File: src/rtl/gol_portb_arbiter.sv
// Port-B arbiter for the Game-of-Life cell RAM: shares one RAM port between the
// generation engine (default priority) and the cell editor (starvation-protected).
module gol_portb_arbiter #(
  parameter int ADDR_W     = 16,
  parameter int DATA_W     = 4,
  parameter int RD_LAT     = 1,
  parameter int STARVE_MAX = 15
) (
  input  logic              clk,
  input  logic              rst,
  // engine side
  input  logic              eng_req,
  input  logic [ADDR_W-1:0] eng_addr,
  input  logic              eng_we0,
  input  logic              eng_we1,
  input  logic [DATA_W-1:0] eng_din,
  output logic              eng_gnt,
  output logic              eng_rvalid,
  output logic [DATA_W-1:0] eng_dout0,
  output logic [DATA_W-1:0] eng_dout1,
  // editor side
  input  logic              ed_req,
  input  logic [ADDR_W-1:0] ed_addr,
  input  logic              ed_we,
  input  logic              ed_bank,
  input  logic [DATA_W-1:0] ed_din,
  output logic              ed_gnt,
  output logic              ed_rvalid,
  output logic [DATA_W-1:0] ed_rdata,
  // RAM port B
  output logic [ADDR_W-1:0] ram_addr,
  output logic              ram_we0,
  output logic              ram_we1,
  output logic [DATA_W-1:0] ram_din,
  input  logic [DATA_W-1:0] ram_dout0,
  input  logic [DATA_W-1:0] ram_dout1
);

  // Handshake: a requester holds req with its address/data; the access is taken
  // in any cycle where its gnt is high (same cycle, no backpressure on returns).
  // Every granted access is also a read whose data comes back exactly RD_LAT
  // cycles later, flagged by rvalid (editor writes return nothing).

  localparam int CNT_W = (STARVE_MAX < 1) ? 1 : $clog2(STARVE_MAX + 1);

  typedef struct packed {
    logic eng;
    logic ed_rd;
    logic bank;
  } tag_t;

  logic [CNT_W-1:0]  starve_cnt;
  logic              force_ed;
  logic [ADDR_W-1:0] addr_q;
  logic [DATA_W-1:0] din_q;
  tag_t              tag_in;
  tag_t              tag_q [RD_LAT];
  tag_t              tag_out;
  logic [DATA_W-1:0] ed_mux;
  logic [DATA_W-1:0] rdata_q;

  // Arbitration: engine wins unless the editor has been denied STARVE_MAX times.
  assign force_ed = ed_req && (starve_cnt == CNT_W'(STARVE_MAX));

  always_comb begin
    ed_gnt  = !rst && ed_req && (!eng_req || force_ed);
    eng_gnt = !rst && eng_req && !ed_gnt;
  end

  always_ff @(posedge clk) begin
    if (rst || !ed_req || ed_gnt) begin
      starve_cnt <= '0;
    end else if (starve_cnt != CNT_W'(STARVE_MAX)) begin
      starve_cnt <= starve_cnt + CNT_W'(1);
    end
  end

  // RAM request mux; address/data hold their last value when idle.
  always_comb begin
    ram_addr = addr_q;
    ram_din  = din_q;
    ram_we0  = 1'b0;
    ram_we1  = 1'b0;
    if (eng_gnt) begin
      ram_addr = eng_addr;
      ram_din  = eng_din;
      ram_we0  = eng_we0;
      ram_we1  = eng_we1;
    end else if (ed_gnt) begin
      ram_addr = ed_addr;
      ram_din  = ed_din;
      ram_we0  = ed_we & ~ed_bank;
      ram_we1  = ed_we & ed_bank;
    end
  end

  always_ff @(posedge clk) begin
    if (rst) begin
      addr_q <= '0;
      din_q  <= '0;
    end else begin
      addr_q <= ram_addr;
      din_q  <= ram_din;
    end
  end

  // Return-path tags travel alongside the RAM read pipeline.
  always_comb begin
    tag_in.eng   = eng_gnt;
    tag_in.ed_rd = ed_gnt & ~ed_we;
    tag_in.bank  = ed_gnt & ed_bank;
  end

  always_ff @(posedge clk) begin
    if (rst) begin
      for (int i = 0; i < RD_LAT; i++) begin
        tag_q[i] <= '0;
      end
    end else begin
      tag_q[0] <= tag_in;
      for (int i = 1; i < RD_LAT; i++) begin
        tag_q[i] <= tag_q[i-1];
      end
    end
  end

  assign tag_out = tag_q[RD_LAT-1];

  // Returns are suppressed while rst is high so nothing in flight escapes.
  always_comb begin
    eng_rvalid = !rst && tag_out.eng;
    ed_rvalid  = !rst && tag_out.ed_rd;
    eng_dout0  = ram_dout0;
    eng_dout1  = ram_dout1;
    ed_mux     = tag_out.bank ? ram_dout1 : ram_dout0;
    ed_rdata   = ed_rvalid ? ed_mux : rdata_q;
  end

  always_ff @(posedge clk) begin
    if (rst) begin
      rdata_q <= '0;
    end else if (ed_rvalid) begin
      rdata_q <= ed_mux;
    end
  end

endmodule

File: config.mk
export PLATFORM = asap7
export DESIGN_NAME = gol_portb_arbiter
export DESIGN_NICKNAME = d
export VERILOG_FILES = /design/src/rtl/gol_portb_arbiter.sv
export SDC_FILE = /design/constraint.sdc
export NUM_CORES = 1
export LEC_CHECK = 0
export BUFFER_PORTS_ARGS = -buffer_cell BUFx2_ASAP7_75t_R
export CAP_MARGIN = 20
export CORE_MARGIN = 1.5
export CORE_UTILIZATION = 23
export CORNER = WC
export DETAILED_ROUTE_END_ITERATION = 6
export PLACE_DENSITY = 0.49
export RECOVER_POWER = 25
export SYNTH_ARGS = -nofsm -noshare
export SYNTH_HDL_FRONTEND = slang
export SYNTH_SLANG_ARGS = --single-unit
File: constraint.sdc
# times in ps, capacitances in fF
create_clock -name clk -period 370 [get_ports clk]
set_input_delay 74 -clock clk [delete_from_list [all_inputs] [get_ports clk]]
set_output_delay 74 -clock clk [all_outputs]
set_load 1 [all_outputs]
## Word level (Yosys, flattened, before mapping)

Memory sizes are Yosys's and may differ from the RTL's.
Index checks and enable logic that the tools add are counted.

- $add $sub $neg: 1
- Equal/unequal tests: 2
- Mux-type cells: 15
- Bitwise operators: 6
- Reduce and logical (&&, ||, !) cells: 15

Operators by type and width:

| kind | count |
|---|---|
| 16-bit two-way mux | 2 |
| 4-bit two-way mux | 4 |
| 1-bit two-way mux | 8 |
| 1-bit logical AND | 7 |
| 4-bit by 1-bit adder with 4-bit output, second input constant | 1 |
| 1-bit AND | 4 |
| 4-bit equality test, second input constant | 1 |
| 1-bit logical NOT | 4 |
| 4-bit != test, second input constant | 1 |
| 1-bit logical OR | 3 |
| 3-bit two-way mux | 1 |
| 3-bit OR reduction | 1 |
| 1-bit NOT | 2 |

- Register bits: 28
- Memory bits (writable): 3
- Input bits: 56
- Output and inout bits: 38
- Word-level logic and storage cells: 44
- Memories kept: 1

Memory list:

| memory | depth | bits a word | rd ports | clocked after memory_dff | write ports | line | source |
|---|---|---|---|---|---|---|---|
| tag_q | 1 | 3 | 1 | 0 | 1 | 57 | `tag_t tag_q [RD_LAT];` |

## Depth between registers and ports, before layout

Gate-level depths: netlist of run 1.

- Word-level depth: 7
- Gate-level depth with buffers: 5
- Depth with buffers taken out: 4

## Least setup slack after synthesis of run 1

No wires, ideal clock.

- Path type: register to output
- Start: register starve_cnt[0]
- End: output ram_addr[10]
- Arrival time: 338.5 ps
- Data required time: 296.0 ps
- Slack: -42.5 ps
- Stages on the path, launching flop included: 6
- Buffers on the path: 1
- Path through: DFFHQNx1 > OR4x2 > AO211x2 > BUFx6f > OR2x2 > OA21x2

- Cells in the longest elaborated chain, start to end: 7

Ends and longest elaborated chain:

| item | line | source |
|---|---|---|
| from (decl) | 52 | `logic [CNT_W-1:0] starve_cnt;` |
| from (signal assigned) | 74 | `starve_cnt <= starve_cnt + CNT_W'(1);` |
| 4-bit equality test (*) | 63 | `assign force_ed = ed_req && (starve_cnt == CNT_W'(STARVE_MAX));` |
| 1-bit logical AND (*) | 63 |  |
| 1-bit logical OR (*) | 66 | `ed_gnt = !rst && ed_req && (!eng_req \|\| force_ed);` |
| 1-bit logical AND (*) | 66 |  |
| 1-bit logical NOT | 67 | `eng_gnt = !rst && eng_req && !ed_gnt;` |
| 1-bit logical AND | 67 |  |
| 16-bit two-way mux (*) | 84 | `if (eng_gnt) begin` |
| to (decl) | 31 | `output logic [ADDR_W-1:0] ram_addr,` |

Mark *: on every way between the ends. The rest lies on a longest branch, timed or not.

## Worst setup path in the final report of run 1

- Start: register starve_cnt[2]
- End: output ram_addr[4]

The elaborated chain is that of the path after synthesis.

==> run metrics, run 1 <==
CP endpoint kind=output pin; Max Cap Violations=0; PnR worst setup slack=-127 ps; WL M2=313 um; clock buffer depth=2; worst setup path class=flop to output pin; worst endpoint required time=just under 300 ps; Layout Skew=4.40 ps; wirelength, routed=roughly 800 um; Layout Cells excl Fill=455; YS warnings=1; total CTS buffers=5; worst hold start=ed_we; M4 WL=66 um; minimum clock period=497 ps; hold endpoint=tag_q[0][1]; Placement Setup Slack=-49.1 ps; Die X=14.1 um; post-route ant nets=0; WHS Path Cells=2; Yosys top cell by area=DFFHQNx1; IO Pins=94; CTS tree=built; Distinct cells, synth=22; placed cells=440; Slew Limit Headroom=between 70% and 80%; Post-synth ARST share=0%; count leader, synth=OA21x2; full die area=199 um^2; remaining global-route overflow=0; Critical Path AT=423 ps; reg2reg setup slack=13 ps; Post-Syn Nets=307; P_leak=0.564 uW; worst skew pair latency=77 ps; CP Launch Type=flop; clk sinks=31; maximum vdd drop=around 1.5 mV; diodes inserted=0; vias in the first global route=2,568; Final Slew Violations=0; H-tree depth=2; worst min-delay path class=input pin to flop; Pre-Repair DR Iteration Count=2; outcome=finished with violations; Final Setup Violations=28; nets=430; post-DR wirelength/cell=roughly 1.8 um; RD Place Congestion=0.517; Fin. Hold Viols=0; first-pass GRT wire length=1.25 mm; Reg2Reg Depth=6; sequential area share after synthesis=31.8%; Mapped Cells=251; Slew @ Worst Pin=around 90 ps; GRT Util Overall=4.92%; Avg Synthesized Cell Area=0.113 um^2; highest metal layer with signal wires=M5; CP max FO=7; FF-to-FF Start=starve_cnt[2]; FF-to-FF End=addr_q[2]; Area contributors post-synth=DFFHQNx1 32%, OA21x2 23%, AO21x1 8.3%; PwrDens=5120 nW/um^2; share of cells above drive strength 1=68.5%; CTS Hold Bufs=0; Die H=14.1 um; max frequency=2010 MHz; Core Region=120 um^2; clk root buf=BUFx4; M3 wire length=371 um; unrepaired setup endpoints after global routing=true; Yosys reg bits=31; Rows=40; top_reg_cell synth=DFFHQNx1; I/O Buffers=just over 90; Commonest cells post-synth=64 x OA21x2, 31 x DFFHQNx1, 27 x AO21x1; clock slew at reported path FFs=30 ps; Synth-to-Final Area Change=45.6%; fin crit share=134%; DR DRC count=0; Setup Total Neg Slack=-3003 ps; post-synthesis cell area=28.4 um^2; Iter 0 DRT Violations=8; failing checks=setup timing; Synth top area share=between 30% and 40%; vias per cell=5.70; pin count of the biggest net entering global routing=24; via count=2,592; initial cell density of the core=about a quarter; HPWL after DPL=636 um
## worst max-delay path by stage
stage                       start            to  depth (start not counted)
floorplan           starve_cnt[0]  ram_addr[10]                          5
global placement    starve_cnt[3]  ram_addr[15]                          6
detailed placement  starve_cnt[3]  ram_addr[15]                          6
CTS                 starve_cnt[0]   ram_addr[0]                          6
global route        starve_cnt[2]   ram_addr[7]                          6
finish              starve_cnt[2]   ram_addr[4]                          6
## flip-flops by register name, summed over array words and instances, names as in the netlist
| signal | count |
|---|---|
| addr_q | 16 |
| din_q | 4 |
| rdata_q | 4 |
| starve_cnt | 4 |
| tag_q | 3 |
## worst max-delay path, stage by stage, from the launching register on
cell,delay (ps)
DFFHQNx1,84
OR4x2,77
AO211x2,52
BUFx6f,41
OR2x2,38
OA21x2,26
BUFx3,27
## cells in the final DEF (no fill, tap or decap), drive strengths merged
cell    netlist  layout
BUF          27     151
DFFHQN       31      31
AND4          4       4
AO211         1       1
OR3           1       1
AND2         12      12
OR2          21      21
AND3         24      24
NOR2          3       3
NAND2         7       7
OA21         64      64
INV          26      26
OR4           1       1
OAI21         1       1
XOR2          1       1
AO21         27      27
## power by group
part           internal, uW  switching (uW)
sequential             83.4            1.30
clock                  31.9            25.8
combinational          42.9            25.9
total                   158            53.0
## per-layer routing
layer	vias up	track usage, %
M1	1074	-
M2	1310	10.2
M3	145	9.43
M4	63	2.26
M5	0	2.28
M6	0	0
M7	-	0
## through the flow
| stage | area (um^2) | power (uW) | util (%) | hold slack (ps) |
|---|---|---|---|---|
| finish | 41.4 | 212 | 34.6 | 12.5 |
| global route | 41.4 | 220 | 34.6 | 10.9 |
| global placement | 39.1 | 153 | 32.7 | 98.9 |
| floorplan | 28.5 | 127 | - | 69.0 |
| detailed placement | 39.1 | 153 | 32.7 | 99.0 |
| CTS | 41.1 | 214 | 34.4 | 10.8 |
## layout make-up
cell class,count,area (um^2)
Multi-Input combinational cell,167,16.3
Inverter,26,1.30
Tap cell,80,2.33
Clock buffer,8,0.860
Sequential cell,31,9.04
Timing Repair Buffer,143,11.5
Fill cell,644,78.1
## kinds of logic after synthesis
logic type | Yosys count | synth area share (%)
XOR/XNOR | 1 | 0.564
AO/OA/AOI/OAI | 93 | 32.5
AND/OR/NAND/NOR | 73 | 23.3
buffers and inverters | 53 | 11.8
flip-flops | 31 | 31.8
## repair_timing
item	CTS	global route
resized for setup	39	6
endpoints found under the setup margin	28	32
pin swaps	19	9
cloned	1	2
setup buffers	3	2
Note: power is estimated with default switching activity, not from simulation.
==> run 2: changes to the inputs <==
Settings changed: SETUP_SLACK_MARGIN set to 15.0.
==> run metrics, run 2 (synthesized netlist as in run 1, its figures left out) <==
wirelength, routed=832 um (was 812 um); PnR worst setup slack=-130 ps (was -127 ps); M3 wire length=358 um (was 371 um); Fin. Hold Viols=0 (unchanged); HPWL after DPL=642 um (was 636 um); H-tree depth=2 (unchanged); reg2reg setup slack=15 ps (was 13 ps); WHS Path Cells=2 (unchanged); GRT Util Overall=4.93% (was 4.92%); Synth-to-Final Area Change=46.1% (was 45.6%); via count=2,591 (was 2,592); share of cells above drive strength 1=68.5% (unchanged); initial cell density of the core=23.8% (unchanged); DR DRC count=0 (unchanged); total power=215 uW (was 212 uW); Critical path buffers and inverters=2 (unchanged); diodes inserted=0 (unchanged); Die H=14.1 um (unchanged); Iter 0 DRT Violations=47 (was 8); nets=430 (unchanged); worst min-delay path class=input pin to flop (unchanged); total CTS buffers=5 (unchanged); hold endpoint=tag_q[0][1] (unchanged); failing checks=setup timing (unchanged); CP max FO=9 (was 7); P_leak=0.568 uW (was 0.564 uW); first-pass GRT wire length=1.24 mm (was 1.25 mm); WL M2=336 um (was 313 um); clk root buf=BUFx4 (unchanged); Largest stage delay, worst path=84 ps (about the same); Biggest register=addr_q (unchanged); CTS Hold Bufs=0 (unchanged); post-DR wirelength/cell=1.83 um (was 1.78 um); max frequency=2000 MHz (was 2010 MHz); vias in the first global route=2,535 (was 2,568); worst hold start=ed_we (unchanged); fin crit share=135% (was 134%); CTS tree=built (unchanged); Reg2Reg Depth=6 (unchanged); most common cell after layout, fill and taps aside=BUFx2 (unchanged); minimum clock period=500 ps (was 497 ps); IO Pins=94 (unchanged); Die X=14.1 um (unchanged); unrepaired setup endpoints after global routing=true (unchanged); cells along the critical path=OR4x2, AO211x2, BUFx12f, OR2x6, OA21x2, BUFx3 (was OR4x2, AO211x2, BUFx6f, OR2x2, OA21x2, BUFx3); Layout Skew=5.07 ps (was 4.40 ps); placed cells=440 (unchanged); Pre-Repair DR Iteration Count=2 (unchanged); Rows=40 (unchanged); vias per cell=5.69 (was 5.70); FF-to-FF End=addr_q[4] (was addr_q[2]); Layout Cells excl Fill=455 (unchanged); CP endpoint kind=output pin (unchanged); post-route ant nets=0 (unchanged); Multi-input gate area=16.3 um^2 (about the same); Slew @ Worst Pin=64.4 ps (was 89.8 ps); Critical Path AT=426 ps (was 423 ps); RD Place Congestion=0.517 (unchanged); worst endpoint required time=296 ps (about the same); clock slew at reported path FFs=32 ps (was 30 ps); maximum vdd drop=1.85 mV (was 1.49 mV); clock buffer depth=2 (unchanged); Final Slew Violations=0 (unchanged); Slew Limit Headroom=79.9% (was 72.0%); remaining global-route overflow=0 (unchanged); I/O Buffers=93 (unchanged); Largest register FFs=16 (unchanged); worst setup path class=flop to output pin (unchanged); outcome=finished with violations (unchanged); Core Region=120 um^2 (unchanged); Crit path max-delay family=simple AND/OR/NAND/NOR gates (unchanged); Max Cap Violations=0 (unchanged); PwrDens=5170 nW/um^2 (was 5120 nW/um^2); highest metal layer with signal wires=M5 (unchanged); pin count of the biggest net entering global routing=24 (unchanged); # fillers=630 (was 644); crit path max-delay cell type=DFFHQNx1 (unchanged); most frequent cells in the layout=106 x BUFx2, 64 x OA21x2, 31 x DFFHQNx1 (was 105 x BUFx2, 64 x OA21x2, 31 x DFFHQNx1, 31 x BUFx3, 26 x AO21x1); clk sinks=31 (unchanged); full die area=199 um^2 (unchanged); Final Setup Violations=28 (unchanged); worst skew pair latency=78 ps (was 77 ps); CP Launch Type=flop (unchanged); M4 WL=78 um (was 66 um); Reg area=9.04 um^2 (unchanged); FF-to-FF Start=starve_cnt[3] (was starve_cnt[2])
[run 2: how the worst max path moves through the flow]
stage	start	endpoint	slack, ps	cells after the start
2_1_floorplan	starve_cnt[0]	ram_addr[10]	-42	5
4_1_cts	starve_cnt[3]	ram_we1	-131	6
3_5_place_dp	starve_cnt[2]	ram_addr[15]	-53	6
6_report	starve_cnt[3]	ram_din[1]	-130	6
5_1_grt	starve_cnt[3]	ram_we1	-142	6
3_3_place_gp	starve_cnt[2]	ram_addr[15]	-49	6
[run 2: report_power, final]
group          internal, uW  leakage (uW)  total [uW]  switching, uW
Combinational          42.7         0.468        69.3           26.1
Sequential             83.3        0.0845        84.7           1.30
Clock                  32.6        0.0154        60.8           28.2
[run 2: repair_timing]
item,in CTS,in global routing
cloned,1,2
pin swaps,7,2
setup buffers,3,1
resized for setup,22,21
setup endpoints to repair,28,46
[run 2: worst register-to-register path: cells and delay by family (launching register included)]
family | cells | stage delay [ps]
compound gates | 3 | 114
flops | 1 | 84
simple gates | 1 | 77
buf+inv | 2 | 75
[run 2: metrics by stage]
stage	TNS [ps]	hold slack (ps)	worst slack (ps)	util (%)	instance area, um^2
2_1_floorplan	-795	69.0	-42.1	-	28.5
3_3_place_gp	-1023	98.3	-48.7	32.7	39.1
3_5_place_dp	-1130	99.2	-52.8	32.7	39.1
4_1_cts	-3148	9.77	-131	34.1	40.8
5_1_grt	-3448	8.18	-142	34.7	41.5
6_report	-3084	11.6	-130	34.7	41.5
[run 2: area by class of cell]
class	count	share of cell area (%)
Timing Repair Buffer	142	27.9
Inverter	26	3.02
Tap cell	80	5.62
Sequential cell	31	21.8
Clock buffer	7	2.00
Clock inverter	1	0.176
Multi-Input combinational cell	167	39.2
Timing Repair inverter	1	0.246
[run 2: metal layers]
metal,up-vias,GRT usage (%)
M6,0,0
M7,-,0
M1,1074,-
M4,58,2.18
M2,1313,10.6
M5,0,2.39
M3,146,9.10
==> run 3: changes to the inputs <==
Settings changed: ABC_AREA set to 1, PLACE_DENSITY 0.49 to 0.48.
==> run metrics, run 3 <==
PwrDens=5180 nW/um^2 (was 5170 nW/um^2); CP max FO=9 (unchanged); Slew @ Worst Pin=202 ps (was 64.4 ps); Die X=14.8 um (was 14.1 um); Layout Skew=4.53 ps (was 5.07 ps); H-tree depth=2 (unchanged); first-pass GRT wire length=1.23 mm (was 1.24 mm); worst min-delay path class=input pin to flop (unchanged); vias per cell=5.34 (was 5.69); P_leak=0.680 uW (was 0.568 uW); Mapped Cells=223 (was 251); Yosys top cell by area=DFFHQNx1 (unchanged); Largest register FFs=16 (unchanged); Avg Synthesized Cell Area=0.144 um^2 (was 0.113 um^2); Max Cap Violations=0 (unchanged); CTS Hold Bufs=0 (unchanged); nets=449 (was 430); pin count of the biggest net entering global routing=24 (unchanged); most common cell after layout, fill and taps aside=BUFx2 (unchanged); placed cells=461 (was 440); sequential area share after synthesis=28.1% (was 31.8%); Internal Power=185 uW (was 159 uW); total power=257 uW (was 215 uW); post-route ant nets=0 (unchanged); fin crit share=133% (was 135%); total CTS buffers=5 (unchanged); Multi-input gate area=20.3 um^2 (was 16.3 um^2); maximum vdd drop=1.94 mV (was 1.85 mV); crit path max-delay cell type=DFFHQNx1 (unchanged); YS warnings=1 (unchanged); post-route cell area=49.5 um^2 (was 41.5 um^2); post-synthesis cell area=32.1 um^2 (was 28.4 um^2); vias in the first global route=2,542 (was 2,535); sw frac=27.7% (was 25.9%); remaining global-route overflow=0 (unchanged); GRT Util Overall=4.24% (was 4.93%); Layout Cells excl Fill=480 (was 455); Area contributors post-synth=DFFHQNx1 28%, OAI21x1 17%, AOI211x1 11% (was DFFHQNx1 32%, OA21x2 23%, AO21x1 8.3%); reg2reg setup slack=-12 ps (was 15 ps); Setup Total Neg Slack=-2885 ps (was -3084 ps); Combinational Power Share=29.6% (was 32.3%); Seq pwr share=33.4% (was 39.4%); CP Launch Type=flop (unchanged); clk sinks=31 (unchanged); full die area=220 um^2 (was 199 um^2); Final Slew Violations=0 (unchanged); worst setup path class=flop to output pin (unchanged); cells along the critical path=NOR2x2, AOI21x1, NOR2x2, BUFx6f, NAND2x2, AOI21x1, BUFx2 (was OR4x2, AO211x2, BUFx12f, OR2x6, OA21x2, BUFx3); Biggest register=addr_q (unchanged); diodes inserted=0 (unchanged); I/O Buffers=93 (unchanged); NetSw=71.0 uW (was 55.6 uW); Slew Limit Headroom=37.0% (was 79.9%); most frequent cells in the layout=129 x BUFx2, 48 x OAI21x1, 45 x BUFx3 (was 106 x BUFx2, 64 x OA21x2, 31 x DFFHQNx1); unrepaired setup endpoints after global routing=true (unchanged); Fin. Hold Viols=0 (unchanged); Iter 0 DRT Violations=25 (was 47); # fillers=664 (was 630); top_reg_cell synth=DFFHQNx1 (unchanged); Rows=43 (was 40); Pre-Repair DR Iteration Count=3 (was 2); worst skew pair latency=80 ps (was 78 ps); Die H=14.8 um (was 14.1 um); post-DR wirelength/cell=1.58 um (was 1.83 um); Reg area=9.04 um^2 (unchanged); Synth top area share=28.1% (was 31.8%); HPWL after DPL=645 um (was 642 um); max frequency=2030 MHz (was 2000 MHz); CTS tree=built (unchanged); share of cells above drive strength 1=63.2% (was 68.5%); clk root buf=BUFx4 (unchanged); Commonest cells post-synth=48 x OAI21x1, 31 x DFFHQNx1, 21 x AOI21x1, 21 x NOR2x2, 20 x AOI211x1 (was 64 x OA21x2, 31 x DFFHQNx1, 27 x AO21x1); IO Pins=94 (unchanged); Largest stage delay, worst path=96 ps (was 84 ps); clock buffer depth=2 (unchanged); minimum clock period=493 ps (was 500 ps); initial cell density of the core=23.5% (was 23.8%); outcome=finished with violations (unchanged); clock slew at reported path FFs=36 ps (was 32 ps); CP endpoint kind=output pin (unchanged); worst endpoint required time=296 ps (about the same); Critical Path AT=419 ps (was 426 ps); Final Setup Violations=29 (was 28); clock power share=37.0% (was 28.3%); failing checks=setup timing (unchanged); via count=2,564 (was 2,591); Distinct cells, synth=23 (was 22); Yosys reg bits=31 (unchanged); Synth-to-Final Area Change=54.0% (was 46.1%); DR DRC count=0 (unchanged); Post-synth ARST share=0% (unchanged); Post-Syn Nets=279 (was 307); Core Region=137 um^2 (was 120 um^2); wirelength, routed=757 um (was 832 um); placed instance area=45.3 um^2 (was 39.1 um^2); PnR worst setup slack=-123 ps (was -130 ps); RD Place Congestion=0.519 (was 0.517); count leader, synth=OAI21x1 (was OA21x2)
## run 3: changes by cell type in the layout (fill, tap and decap cells not counted), sizes merged, moves of 6 or more
cell	before	now
INV	28	11
AO21	27	2
NAND2	7	22
NOR2	3	29
AND3	24	3
AOI211	0	20
OA21	64	3
BUF	149	193
AND2	12	6
OR2	21	0
AOI21	0	21
OAI21	1	48
## run 3: final timing paths
| check | start | endpoint | depth (start not counted) |
|---|---|---|---|
| worst max-delay path | starve_cnt[0] | ram_addr[11] | 7 |
| worst min-delay path | ed_we | tag_q[0][1] | 3 |
| worst max register to register | starve_cnt[3] | addr_q[3] | 9 |
| worst min register to register | addr_q[11] | addr_q[11] | 3 |
## run 3: logic make-up after synthesis
group | count (synthesis) | synth area share, %
DFF | 31 | 28.1
buffers and inverters | 33 | 9.30
AOI/OAI and AO/OA | 96 | 38.3
and+or+nand+nor | 62 | 23.8
xor gates and xnor gates | 1 | 0.499
## run 3: through the flow
| stage | util (%) | setup slack (ps) | hold WS (ps) |
|---|---|---|---|
| after floorplan | - | -59.8 | 86.1 |
| after global placement | 33.2 | -44.9 | 98.2 |
| after detailed placement | 33.2 | -51.7 | 98.7 |
| after CTS | 35.1 | -138 | 34.7 |
| after global routing | 36.2 | -144 | 35.6 |
| final | 36.2 | -123 | 35.6 |
## run 3: area by class of cell
cell class	instances	area share [%]
sequential	31	18.3
inverter	10	1.12
clock inverter	1	0.236
clock buffer	7	2.80
tap	86	5.07
multi-input combinational	159	40.9
timing repair buffer	186	31.6
## run 3: worst max-delay path, delay by kind of cell (launching register included)
kind / cells / cell delay [ps]
and+or+nand+nor: 3 / 96
buffers and inverters: 2 / 79
DFF: 1 / 96
AOI/OAI and AO/OA: 2 / 58
## run 3: layer usage
metal | vias up | track usage, % | wire length, um
M1 | 1099 | - | -
M6 | 0 | 0 | 0
M3 | 112 | 7.69 | 330
M4 | 46 | 2.14 | 58
M7 | - | 0 | 0
M2 | 1307 | 9.27 | 324
M5 | 0 | 1.71 | 44
## run 3: power by group through the flow
stage	combinational (uW)	sequential [uW]	clock, uW
finish	75.9	85.8	94.9
global route	80.7	86.0	98.3
CTS	73.4	85.8	96.3
detailed placement	70.0	88.9	0
global placement	69.8	88.8	0
floorplan	40.5	88.8	0
## run 3: what timing repair did
item / CTS / global route
setup buffers: 5 / 12
gates resized for setup: 43 / 29
pin swaps: 6 / 8
cloned: 0 / 1
setup endpoints to repair: 48 / 48
